===== src/rtl/unstripe_4to1.sv =====
// unstripe_4to1: collects 4-lane byte groups into a 2-entry group FIFO and
// serializes each group onto a single byte stream in lane order 0,1,2,3.
// Optional feature macro: UNSTRIPE_SKEW_CHECK_EN
//   defined   -> skew_err latches when lanes present partial valids
//   undefined -> skew_err is tied to 0
module unstripe_4to1 (
    input  logic       clk,
    input  logic       reset,
    input  logic [7:0] in_data0,
    input  logic [7:0] in_data1,
    input  logic [7:0] in_data2,
    input  logic [7:0] in_data3,
    input  logic       in_valid0,
    input  logic       in_valid1,
    input  logic       in_valid2,
    input  logic       in_valid3,
    output logic       in_ready,
    output logic [7:0] out_data,
    output logic       out_valid,
    input  logic       out_ready,
    output logic       skew_err
);

    typedef enum logic [2:0] {IDLE, L0, L1, L2, L3} state_t;

    state_t      state_reg, state_next;
    logic [1:0]  count_reg, count_next;
    logic        wr_ptr_reg, rd_ptr_reg;
    logic [7:0]  out_data_reg, out_data_next;
    logic        out_valid_reg, out_valid_next;
    logic [31:0] mem [2];

    logic [3:0]  valids;
    logic [31:0] in_group;
    logic [31:0] head;
    logic        push, pop, xfer;

    assign valids   = {in_valid3, in_valid2, in_valid1, in_valid0};
    assign in_group = {in_data3, in_data2, in_data1, in_data0};

    // Ready depends only on occupancy; a full FIFO never accepts, even if
    // a pop happens on the same edge.
    assign in_ready = (count_reg != 2'd2);
    assign push     = in_ready & (&valids);
    assign xfer     = out_valid_reg & out_ready;
    assign head     = mem[rd_ptr_reg];

    assign out_data  = out_data_reg;
    assign out_valid = out_valid_reg;

    // Group storage: two words kept in flops, written at the write pointer.
    always_ff @(posedge clk) begin
        if (push)
            mem[wr_ptr_reg] <= in_group;
    end

    // Output FSM next state; the output byte is computed from the state being
    // entered so out_data/out_valid come straight from registers.
    always_comb begin
        state_next    = state_reg;
        out_data_next = out_data_reg;
        pop           = 1'b0;
        case (state_reg)
            IDLE: begin
                if (count_reg != 2'd0) begin
                    state_next    = L0;
                    out_data_next = head[7:0];
                end
            end
            L0: begin
                if (xfer) begin
                    state_next    = L1;
                    out_data_next = head[15:8];
                end
            end
            L1: begin
                if (xfer) begin
                    state_next    = L2;
                    out_data_next = head[23:16];
                end
            end
            L2: begin
                if (xfer) begin
                    state_next    = L3;
                    out_data_next = head[31:24];
                end
            end
            L3: begin
                if (xfer) begin
                    pop = 1'b1;
                    if (count_reg == 2'd2) begin
                        state_next    = L0;
                        out_data_next = mem[~rd_ptr_reg][7:0];
                    end else if (push) begin
                        // The only remaining group arrives on this very edge,
                        // so take its lane-0 byte straight from the inputs.
                        state_next    = L0;
                        out_data_next = in_data0;
                    end else begin
                        state_next = IDLE;
                    end
                end
            end
            default: state_next = IDLE;
        endcase
        out_valid_next = (state_next != IDLE);
    end

    // Occupancy update: simultaneous push and pop leaves the count unchanged.
    always_comb begin
        count_next = count_reg;
        case ({push, pop})
            2'b10:   count_next = count_reg + 2'd1;
            2'b01:   count_next = count_reg - 2'd1;
            default: count_next = count_reg;
        endcase
    end

    // State, pointers and output registers, cleared asynchronously.
    always_ff @(posedge clk or negedge reset) begin
        if (!reset) begin
            state_reg     <= IDLE;
            count_reg     <= 2'd0;
            wr_ptr_reg    <= 1'b0;
            rd_ptr_reg    <= 1'b0;
            out_data_reg  <= 8'h00;
            out_valid_reg <= 1'b0;
        end else begin
            state_reg     <= state_next;
            count_reg     <= count_next;
            out_data_reg  <= out_data_next;
            out_valid_reg <= out_valid_next;
            if (push)
                wr_ptr_reg <= ~wr_ptr_reg;
            if (pop)
                rd_ptr_reg <= ~rd_ptr_reg;
        end
    end

`ifdef UNSTRIPE_SKEW_CHECK_EN
    logic skew_err_reg;
    logic partial;

    assign partial  = (|valids) & ~(&valids);
    assign skew_err = skew_err_reg;

    // Sticky skew flag: set on partial valids while ready, held until reset.
    always_ff @(posedge clk or negedge reset) begin
        if (!reset)
            skew_err_reg <= 1'b0;
        else if (in_ready & partial)
            skew_err_reg <= 1'b1;
    end
`else
    assign skew_err = 1'b0;
`endif

endmodule


===== config.mk =====
export PLATFORM = ihp-sg13g2
export DESIGN_NAME = unstripe_4to1
export DESIGN_NICKNAME = d
export VERILOG_FILES = /design/src/rtl/unstripe_4to1.sv
export SDC_FILE = /design/constraint.sdc
export NUM_CORES = 1
export LEC_CHECK = 0
export BUFFER_PORTS_ARGS = -buffer_cell sg13g2_buf_2
export CAP_MARGIN = 5
export CELL_PAD_IN_SITES_DETAIL_PLACEMENT = 0
export CELL_PAD_IN_SITES_GLOBAL_PLACEMENT = 1
export CORE_MARGIN = 30
export CORE_UTILIZATION = 46
export DETAILED_ROUTE_END_ITERATION = 6
export HOLD_SLACK_MARGIN = 0.15
export PLACE_DENSITY = 0.86
export SLEW_MARGIN = 20
export SYNTH_ARGS = -nofsm -noshare
export SYNTH_HDL_FRONTEND = slang
export SYNTH_SLANG_ARGS = --single-unit

===== constraint.sdc =====
create_clock -name clk -period 1.26 [get_ports clk]
set_input_delay 0.252 -clock clk [delete_from_list [all_inputs] [get_ports clk]]
set_output_delay 0.252 -clock clk [all_outputs]
set_load 0.005 [all_outputs]

# [Word level (Yosys, flattened, before mapping)]
# Memory sizes are Yosys's and may differ from the RTL's.
# Index checks and enable logic that the tools add are counted.
[totals] register_bits=16 ramBits=64 in_bits=39 out_inout_bits=11 elab_cells=55 n_memories=1
[op_classes] addsub=2 eq_ne=14 mux=21 bitwise_logic=4 reduce_logical=7
[memory_table] name="mem" words=2 word_bits=32 read_ports=2 rd_clocked_by_memory_dff=0 write_ports=1 line="31" rtl="logic [31:0] mem [2];"
[op_table] op="8-bit two-way mux" count=7
[op_table] op="8-bit one-hot mux with 5 select lines" count=1
[op_table] op="3-bit two-way mux" count=5
[op_table] op="3-bit one-hot mux with 5 select lines" count=1
[op_table] op="2-bit != test, second input constant" count=6
[op_table] op="7-bit AND reduction" count=1
[op_table] op="3-bit by 2-bit equality test with 1-bit output, second input constant" count=2
[op_table] op="1-bit two-way mux" count=6
[op_table] op="5-bit nonzero test" count=1
[op_table] op="2-bit equality test, second input constant" count=2
[op_table] op="2-bit one-hot mux with 2 select lines" count=1
[op_table] op="4-bit AND reduction" count=1
[op_table] op="2-bit nonzero test" count=2
[op_table] op="3-bit by 1-bit equality test with 1-bit output, second input constant" count=1
[op_table] op="3-bit equality test, second input constant" count=1
[op_table] op="3-bit zero test" count=1
[op_table] op="3-bit != test, second input constant" count=1
[op_table] op="3-bit nonzero test" count=1
[op_table] op="2-bit by 1-bit adder with 2-bit output, second input constant" count=1
[op_table] op="1-bit bitwise AND" count=2
[op_table] op="2-bit by 1-bit equality test with 1-bit output, second input constant" count=1
[op_table] op="1-bit NOT" count=2
[op_table] op="2-bit by 1-bit subtractor with 2-bit output, second input constant" count=1

# [Depth between registers and ports, before layout]
# Gate-level depths: netlist (run 1).
[logic_depth] word_depth=7 ltp_mapped=8 depth_no_buf=6

# [Worst setup path before layout (run 1)]
# Ideal clock, no wire load.
[synth_path] path_type="input-to-reg" start="input port in_valid3" end="register out_data_reg[2] (netlist: out_data[2])" setup_time_ps=122 t_arrival_ps=977 required_time_ps=1138 setup_slack_ps=161 path_stages=7 n_path_buf=2 path_cell_list="nand4_1 > buf_2 > nor3_2 > a221oi_1 > o21ai_1 > buf_8 > mux2_1"
[synth_via] elab_chain_cells=4
[synth_rtl] element="from (decl)" line="16" rtl="input logic in_valid3,"
[synth_rtl] element="4-bit AND reduction" line="44" rtl="assign push = in_ready & (&valids);"
[synth_rtl] element="1-bit bitwise AND" line="44"
[synth_rtl] element="3-bit != test (no line)"
[synth_rtl] element="7-bit AND reduction (no line)"
[synth_rtl] element="to (signal assigned)" line="131" rtl="out_data_reg <= out_data_next;"
[synth_rtl] element="to (decl)" line="29" rtl="logic [7:0] out_data_reg, out_data_next;"
# No other way between the ends.
# A chain may end at the register's enable or synchronous reset.

# [Worst setup path after layout (run 1)]
[layout_path] start="register state_reg[1]" end="register count_reg[1]"
[layout_via] elab_chain_cells=4 elab_cells_between_ends=6 classes_between="3 x eq/ne; 2 x mux; 1 x reduce/logical"
[layout_rtl] element="from (decl)" line="26" rtl="state_t state_reg, state_next;"
[layout_rtl] element="from (signal assigned)" line="129" rtl="state_reg <= state_next;"
[layout_rtl] element="3-bit equality test *" line="63" rtl="case (state_reg)"
[layout_rtl] element="1-bit two-way mux *" line="63"
[layout_rtl] element="2-bit by 1-bit equality test with 1-bit output / 2-bit equality test (equally long branches)" line="112" rtl="case ({push, pop})"
[layout_rtl] element="2-bit one-hot mux with 2 select lines / 2-bit nonzero test (equally long branches)"
[layout_rtl] element="to (signal assigned)" line="130" rtl="count_reg <= count_next;"
[layout_rtl] element="to (decl)" line="27" rtl="logic [1:0] count_reg, count_next;"
# Mark *: on every way between the ends. The rest lies on a longest branch, timed or not.

==> run metrics, run 1 <==
Final Hold Vio Count 0; hold depth 4; starting DRC count in detailed routing 71; CTS sink count 80; vias in the first global route 3,384; area of the mapped netlist 7750 sq um; Layout fillers 839; pins over their fanout limit 1; share of cells above drive strength 1 18.0%; hold_sp out_ready; TNS Setup 0 ns; Vias 3,031; latest clock arrival within the worst-skew pair 0.34 ns; Worst R2R Setup Slack 0.11 ns; skew final 0.00864 ns; worst reg2reg startpoint state_reg[1]; min-delay worst type input pin to register; minimum clock period 1.15 ns; WHS Endpoint state_reg[1]; WS Path Type register to register; status finished, violations left; Post-Syn Instances 364; # IOs 50; Max Cap Viol 0; Final nets 584; Clock Pin Slew Worst Setup and Hold Paths 0.03 ns; total track usage 5.27%; total wire length 13,600 microns; hpwl dp 10,800 microns; CP Launch Type register; drt drc 0; violated checks fanout limit; die width 190 microns; # H-tree levels 4; footprint of the multi-input gates 3320 sq um; worst r2r path cells 7; P&R area growth vs syn 26.6%; postcts setup bufs 0; grt total ovfl 0; Die Ht 190 microns; Cell variety after synth 34; TritonCTS clock tree done; Routed Antenna Nets 0; Metal2 Wirelength 7160 microns; Yosys Warn Count 1; Synth Register Bits 80; Initial Utilization 46.7%; reg2reg end count_reg[1]; I/O Buffers 48; max reg flops 64; WL Metal3 6260 microns; Inserted Diodes 0; first-pass GRT wire length 21,600 microns; P_leak 0.498 uW; worst-path fanout max 7; gp weighted congestion 0.505; Max Slew Vio Count 0; relative slew slack 88.5%; Worst VDD drop 15.4 mV; TAP cells 0; CP peak stage delay 0.22 ns; worst-margin pin slew 0.287 ns; Hold WS 0.191 ns; Die ar. 36,000 sq um; DR WL/cell 25.0 microns; largest net degree at the start of global routing 17; CTS root buf buf_4; Max Fclk 873 MHz; worst slack, placed 0.00391 ns; via/cell ratio 5.58; RSZ-0062 raised after global routing no; sequential area share after synthesis 50.6%; most frequent CP cell buf_1; Worst Path Arrival 1.36 ns; CTS Buf Count 17; worst-case clock buffer depth 2; CP endpoint kind register; Post-Syn Area per Cell 21.3 sq um; antenna violations before repair 0; FP Rows 34; Pre-antenna DRT Iters 4; Pwr Density 1070 nW/um^2; Metal4 wire length 158 microns; fin crit share 90.9%; register area 3920 sq um; final setup margin 0.115 ns; core region area 16,600 sq um; Slowest cell on crit path dfrbpq_1; crit-path cells buf_1, nor2_2, nand4_1, buf_1, nand2_1, xor2_1, a21oi_1; Critical Path RT 1.47 ns; endpoints failing setup 0
[per-stage QoR]
stage               utilization [%]  instance area (sq um)  cells  total power, uW
floorplan                         -                   8210    427             7960
global placement               53.4                   8860    493             8710
detailed placement             53.4                   8860    493             8820
CTS                            59.0                   9790    543            10500
global route                   59.1                   9810    543            11000
finish                         59.1                   9810    543            10500
[cells in the mapped netlist (all sizes together)]
| cell | count | share of area (%) |
|---|---|---|
| a21o | 4 | 0.66 |
| a21oi | 9 | 1.1 |
| a221oi | 7 | 1.3 |
| a22oi | 4 | 0.56 |
| and2 | 8 | 0.94 |
| and4 | 3 | 0.56 |
| buf | 30 | 6.0 |
| dfrbpq | 80 | 51 |
| inv | 5 | 0.37 |
| mux2 | 91 | 21 |
| mux4 | 5 | 2.5 |
| nand2 | 14 | 1.4 |
| nand2b | 10 | 1.2 |
| nand3 | 8 | 0.94 |
| nand3b | 8 | 1.3 |
| nand4 | 5 | 0.70 |
| nor2 | 13 | 1.3 |
| nor2b | 11 | 1.3 |
| nor3 | 10 | 1.3 |
| nor4 | 1 | 0.14 |
| o21ai | 25 | 2.9 |
| or2 | 7 | 0.82 |
| tiehi | 1 | 0.094 |
| tielo | 1 | 0.094 |
| xnor2 | 3 | 0.56 |
| xor2 | 1 | 0.19 |
[layout by cell type (no fill, tap or decap), types with 2 or more instances in the layout]
master          n
mux2_1         91
dfrbpq_1       78
tiehi          64
buf_2          53
dlygate4sd3_1  33
buf_8          27
o21ai_1        25
buf_1          23
nand2_1        13
nor2_1         12
nand2b_1       10
nor2b_1         9
nor3_1          9
a21oi_1         9
nand3_1         8
and2_1          8
nand3b_1        8
or2_1           7
a221oi_1        7
buf_4           7
nand4_1         5
mux4_1          5
inv_1           4
a22oi_1         4
a21o_1          4
xnor2_1         3
and4_1          3
buf_16          3
nor2b_2         2
dfrbpq_2        2
[worst max-delay path by stage]
stage,from,cells after the start,end
final,state_reg[1],7,count_reg[1]
after global routing,state_reg[1],7,count_reg[1]
after CTS,rd_ptr_reg,7,out_data[3]
after detailed placement,in_valid3,7,mem[0][24]
after global placement,in_valid3,7,mem[0][22]
after floorplan,in_valid3,7,out_data[2]
[area by class of cell]
cell class	instances	area share, %
Clock buffer	17	4.00
Tie cell	65	4.81
Multi-Input combinational cell	247	33.9
Inverter	5	0.296
Sequential cell	80	40.0
Timing Repair Buffer	129	17.0
[report_power, final]
part	internal [uW]	switching (uW)
logic	2040	1430
clock network	957	636
registers	4950	441
[per-layer routing]
metal / share of wire, % / track usage [%]
Metal2: 53 / 12.7
Metal3: 46 / 8.79
Metal4: 1.2 / 0
Metal5: 0 / 0
[worst max-delay path, delay by kind of cell (launching register included)]
kind            cells  cell delay [ns]
buf+inv             2             0.30
simple gates        3             0.30
flops               1             0.22
xor+xnor            1             0.11
compound gates      1             0.07
[what timing repair did]
action / 4_1_cts / 5_1_grt
endpoints found under the setup margin: 0 / 7
endpoints found under the hold margin: 68 / 0
gates resized for setup: 0 / 6
hold buffers: 33 / 0
[logic make-up (layout without fill, tap and decap cells)]
logic type | Yosys count | after routing | synth area share, %
AND/OR/NAND/NOR | 98 | 98 | 11.8
buffers and inverters | 35 | 151 | 6.42
multiplexers | 96 | 96 | 23.8
flip-flops | 80 | 80 | 50.6
XOR/XNOR | 4 | 4 | 0.749
AO/OA/AOI/OAI | 49 | 49 | 6.51
other | 2 | 65 | 0.187
(Power assumes the default switching activity.)
==> run 2: changes to the inputs <==
Settings changed: ABC_AREA set to 1, PLACE_DENSITY 0.86 to 0.91.
==> run metrics, run 2 <==
crit-path cells inv_1, nand2_1, buf_4, buf_2 (was buf_1, nor2_2, nand4_1, buf_1, nand2_1, xor2_1, a21oi_1); count leader, synth nand2_1 (was mux2_1); status finished, violations left (unchanged); largest area contributor in the netlist dfrbpq_1 (unchanged); Max Fclk 854 MHz (was 873 MHz); CTS sink count 80 (unchanged); Cell variety after synth 24 (was 34); skew final 0.00491 ns (was 0.00864 ns); sequential area share after synthesis 51.3% (was 50.6%); dpl cells 650 (was 493); # H-tree levels 4 (unchanged); DR WL/cell 20.8 microns (was 25.0 microns); commonest non-fill, non-tap cell in the layout nand2_1 (was mux2_1); first-pass GRT wire length 23,200 microns (was 21,600 microns); max reg flops 64 (unchanged); Post-Syn Instances 515 (was 364); TAP cells 0 (unchanged); via/cell ratio 5.16 (was 5.58); Pre-antenna DRT Iters 4 (unchanged); CP peak stage delay 0.22 ns (about the same); RSZ-0062 raised after global routing no (unchanged); P_leak 0.488 uW (was 0.498 uW); largest cells by area after synthesis dfrbpq_1 51%, nand2_1 17%, o21ai_1 8.3% (was dfrbpq_1 51%, mux2_1 21%, buf_8 3.0%); hpwl dp 11,600 microns (was 10,800 microns); postcts setup bufs 0 (unchanged); non-filler cells, final 698 (was 543); FP Rows 34 (unchanged); gp weighted congestion 0.510 (was 0.505); post-synth top area share 51.3% (was 50.6%); top_reg_cell synth dfrbpq_1 (unchanged); TNS Setup 0 ns (unchanged); antenna violations before repair 0 (unchanged); Vias 3,605 (was 3,031); Worst Path Arrival 0.92 ns (was 1.36 ns); Clock Pin Slew Worst Setup and Hold Paths 0.03 ns (about the same); vias in the first global route 3,800 (was 3,384); Routed Antenna Nets 0 (unchanged); starting DRC count in detailed routing 138 (was 71); endpoints failing setup 0 (unchanged); CP endpoint kind primary output (was register); Final nets 739 (was 584); minimum clock period 1.17 ns (was 1.15 ns); total wire length 14,500 microns (was 13,600 microns); pins over their fanout limit 1 (unchanged); I/O Buffers 48 (unchanged); Pwr Density 1050 nW/um^2 (was 1070 nW/um^2); worst-margin pin slew 0.202 ns (was 0.287 ns); relative slew slack 91.9% (was 88.5%); Final Hold Vio Count 0 (unchanged); core region area 16,500 sq um (was 16,600 sq um); fin crit share 92.9% (was 90.9%); Post-Syn Area per Cell 14.8 sq um (was 21.3 sq um); worst-path fanout max 8 (was 7); final setup margin 0.0894 ns (was 0.115 ns); total track usage 5.63% (was 5.27%); share of cells above drive strength 1 18.5% (was 18.0%); TritonCTS clock tree done (unchanged); drt drc 0 (unchanged); CP Launch Type register (unchanged); Critical Path RT 1.01 ns (was 1.47 ns); Die ar. 35,700 sq um (was 36,000 sq um); largest net degree at the start of global routing 17 (unchanged); Die Ht 189 microns (was 190 microns); Worst VDD drop 31.6 mV (was 15.4 mV); die width 189 microns (was 190 microns); most frequent cells after synthesis 175 x nand2_1, 80 x dfrbpq_1, 70 x o21ai_1 (was 91 x mux2_1, 80 x dfrbpq_1, 25 x o21ai_1); CTS Buf Count 17 (unchanged); Hold WS 0.163 ns (was 0.191 ns); Max Cap Viol 0 (unchanged); Initial Utilization 46.2% (was 46.7%); grt total ovfl 0 (unchanged); Synth Register Bits 80 (unchanged); most frequent cells in the layout 175 x nand2_1, 80 x dfrbpq_1, 70 x o21ai_1, 66 x buf_2, 64 x tiehi (was 91 x mux2_1, 78 x dfrbpq_1, 64 x tiehi, 53 x buf_2, 33 x dlygate4sd3_1); worst-case clock buffer depth 2 (unchanged); Yosys Warn Count 1 (unchanged); violated checks fanout limit (unchanged); CTS root buf buf_4 (unchanged); worst slack, placed 0.0433 ns (was 0.00391 ns); Max Slew Vio Count 0 (unchanged); Slowest cell on crit path dfrbpq_1 (unchanged); latest clock arrival within the worst-skew pair 0.34 ns (about the same); min-delay worst type input pin to register (unchanged); Inserted Diodes 0 (unchanged); WS Path Type register to primary output (was register to register); Worst R2R Setup Slack 0.11 ns (about the same); P&R area growth vs syn 24.9% (was 26.6%); # IOs 50 (unchanged); area of the mapped netlist 7640 sq um (was 7750 sq um)
run 2: per-stage QoR:
step	instance area, sq um	total power (uW)	util [%]
final	9550	10000	57.7
after global routing	9550	10600	57.7
after CTS	9520	10100	57.6
after detailed placement	8640	8400	52.3
after global placement	8640	8310	52.3
after floorplan	8100	7460	-
run 2: worst paths after layout:
kind / end / cells past startpoint / from
max in group asynchronous: out_data[4] / 3 / reset
min in group asynchronous: state_reg[0] / 2 / reset
hold reg to reg: mem[0][20] / 2 / mem[0][20]
hold / removal: mem[1][1] / 3 / in_data0[1]
setup / recovery: in_ready / 4 / count_reg[0]
setup reg to reg: out_data[4] / 9 / rd_ptr_reg
run 2: cell families after synthesis:
kind of cell    after synthesis  synth area share (%)
buf+inv                      76                  8.38
compound gates               83                  9.93
xor+xnor                      4                 0.760
simple gates                262                  27.5
flops                        80                  51.3
other cells                   2                 0.190
mux                           8                  1.90
run 2: layer usage:
metal	wire, microns	up-vias	track usage (%)	share of wire, %
Metal1	-	1983	-	-
Metal2	7770	1575	13.8	54
Metal3	6440	47	9.16	44
Metal4	305	0	0	2.1
Metal5	0	-	0	0
run 2: cell type report:
class                      instances  area, sq um
clock buffer                      17          392
fill                             923         6990
inverter                          51          299
multi-input combinational        357         3070
sequential                        80         3920
tie                               65          472
timing repair buffer             128         1400
run 2: where the power goes:
group          internal (uW)  switching, uW  total (uW)
Combinational           1270           1670        2940
Clock                    957            646        1600
Sequential              5020            458        5480
Total                   7250           2770       10000
run 2: repair_timing:
item	in CTS	in global routing
gates resized for setup	0	2
hold buffers	30	1
endpoints found under the setup margin	0	5
endpoints found under the hold margin	62	1
run 2: critical path, delay by kind of cell (launching register included):
| kind | cells | cell delay (ns) |
|---|---|---|
| flip-flops | 1 | 0.22 |
| AND/OR/NAND/NOR | 1 | 0.07 |
| buffers and inverters | 3 | 0.28 |
==> run 3: changes to the inputs <==
Settings changed: ABC_AREA 1 to unset, PLACE_DENSITY 0.91 to unset, PLACE_DENSITY_LB_ADDON set to 0.3.
==> run metrics, run 3 (synthesis gave the netlist of run 1 again) <==
status finished, violations left (unchanged); violated checks fanout limit (unchanged); Max Fclk 848 MHz (was 854 MHz); Initial Utilization 46.7% (was 46.2%); WS Path Type register to register (was register to primary output); Inserted Diodes 0 (unchanged); CTS sink count 80 (unchanged); Max Cap Viol 0 (unchanged); endpoints failing setup 0 (unchanged); total track usage 5.36% (was 5.63%); P&R area growth vs syn 24.0% (was 24.9%); Vias 3,030 (was 3,605); RSZ-0062 raised after global routing no (unchanged); Slowest cell on crit path dfrbpq_1 (unchanged); drt drc 0 (unchanged); minimum clock period 1.18 ns (was 1.17 ns); TNS Setup 0 ns (unchanged); Final Hold Vio Count 0 (unchanged); worst-margin pin slew 0.226 ns (was 0.202 ns); largest net degree at the start of global routing 17 (unchanged); CP Launch Type register (unchanged); TAP cells 0 (unchanged); total power 10,400 uW (was 10,000 uW); grt total ovfl 0 (unchanged); worst slack, placed -0.0350 ns (was 0.0433 ns); DR WL/cell 25.6 microns (was 20.8 microns); TritonCTS clock tree done (unchanged); worst-path fanout max 7 (was 8); Routed Antenna Nets 0 (unchanged); max reg flops 64 (unchanged); hpwl dp 10,800 microns (was 11,600 microns); skew final 0.00424 ns (was 0.00491 ns); Metal4 wire length 119 microns (was 305 microns); die width 190 microns (was 189 microns); relative slew slack 91.0% (was 91.9%); Clock Pin Slew Worst Setup and Hold Paths 0.03 ns (about the same); CTS Buf Count 17 (unchanged); min-delay worst type input pin to register (unchanged); crit-path cells buf_2, buf_2, or2_1, nand2_1, a221oi_1, a21o_1, mux2_1 (was inv_1, nand2_1, buf_4, buf_2); latest clock arrival within the worst-skew pair 0.34 ns (about the same); CP peak stage delay 0.22 ns (about the same); Worst Path Arrival 1.40 ns (was 0.92 ns); postcts setup bufs 0 (unchanged); Worst VDD drop 15.6 mV (was 31.6 mV); starting DRC count in detailed routing 100 (was 138); core region area 16,600 sq um (was 16,500 sq um); commonest non-fill, non-tap cell in the layout mux2_1 (was nand2_1); antenna violations before repair 0 (unchanged); I/O Buffers 48 (unchanged); fin crit share 93.6% (was 92.9%); CP endpoint kind register (was primary output); FP Rows 34 (unchanged); Die ar. 36,000 sq um (was 35,700 sq um); total wire length 13,800 microns (was 14,500 microns); Critical Path RT 1.48 ns (was 1.01 ns); Metal2 Wirelength 6920 microns (was 7770 microns); CTS root buf buf_4 (unchanged); gp weighted congestion 0.513 (was 0.510); worst-case clock buffer depth 2 (unchanged); share of cells above drive strength 1 17.6% (was 18.5%); pins over their fanout limit 1 (unchanged); most frequent cells in the layout 91 x mux2_1, 79 x dfrbpq_1, 64 x tiehi, 59 x buf_2, 33 x dlygate4sd3_1 (was 175 x nand2_1, 80 x dfrbpq_1, 70 x o21ai_1, 66 x buf_2, 64 x tiehi); Pre-antenna DRT Iters 4 (unchanged); Final nets 580 (was 739); Layout fillers 866 (was 923); # H-tree levels 4 (unchanged); Pwr Density 1080 nW/um^2 (was 1050 nW/um^2); vias in the first global route 3,352 (was 3,800); most frequent CP cell buf_2; Die Ht 190 microns (was 189 microns); via/cell ratio 5.62 (was 5.16); WL Metal3 6750 microns (was 6440 microns); # IOs 50 (unchanged); first-pass GRT wire length 21,900 microns (was 23,200 microns); Max Slew Vio Count 0 (unchanged); P_leak 0.503 uW (was 0.488 uW); final setup margin 0.0811 ns (was 0.0894 ns)
-- run 3: cell count changes in the layout (fill, tap and decap cells not counted), sizes merged, moves of 24 or more --
cell,change
nand2,-184
o21ai,-45
nand3,-24
mux2,+83
inv,-46
-- run 3: cell type report --
class	count	area [sq um]	share of cell area, %
clock buffer	17	392	4.08
inverter	5	29.0	0.302
multi-input combinational	247	3330	34.6
sequential	80	3920	40.8
tie	65	472	4.91
timing repair buffer	125	1470	15.3
-- run 3: worst max-delay path, delay by kind of cell, from the launching register on --
family,cells,cell delay [ns]
AO/OA/AOI/OAI,2,0.32
multiplexers,1,0.09
buffers and inverters,2,0.26
flip-flops,1,0.22
AND/OR/NAND/NOR,2,0.17
-- run 3: power breakdown --
| part | total, uW | switching (uW) | internal [uW] |
|---|---|---|---|
| Sequential | 5390 | 444 | 4950 |
| Clock | 1600 | 639 | 956 |
| Combinational | 3370 | 1410 | 1950 |
-- run 3: what timing repair did --
| item | CTS | global route |
|---|---|---|
| setup endpoints to repair | 0 | 3 |
| resized for setup | 0 | 3 |
| hold endpoints to repair | 67 | 0 |
| hold buffers | 33 | 0 |
-- run 3: per-layer routing --
metal	vias to the layer above	part of all wire, %	GRT usage, %
Metal1	1657	-	-
Metal2	1346	50	12.0
Metal3	27	49	9.61
Metal4	0	0.86	0.0246
Metal5	-	0	0
-- run 3: final timing paths --
path,from,endpoint,slack (ns),cells past startpoint
max,rd_ptr_reg,out_data[4],0.08,7
min,out_ready,state_reg[1],0.18,4
max reg2reg,rd_ptr_reg,out_data[4],0.08,7
min reg2reg,out_data[1],out_data[1],0.29,2
max in group asynchronous,reset,out_data[5],0.49,3
min in group asynchronous,reset,out_data[3],0.48,2
-- run 3: metrics by stage --
step	cells	cell area (sq um)	hold WS, ns	utilization (%)
after floorplan	427	8210	0.271	-
after global placement	489	8670	0.284	52.3
after detailed placement	489	8670	0.281	52.3
after CTS	539	9600	0.173	57.9
after global routing	539	9610	0.174	57.9
final	539	9610	0.184	57.9
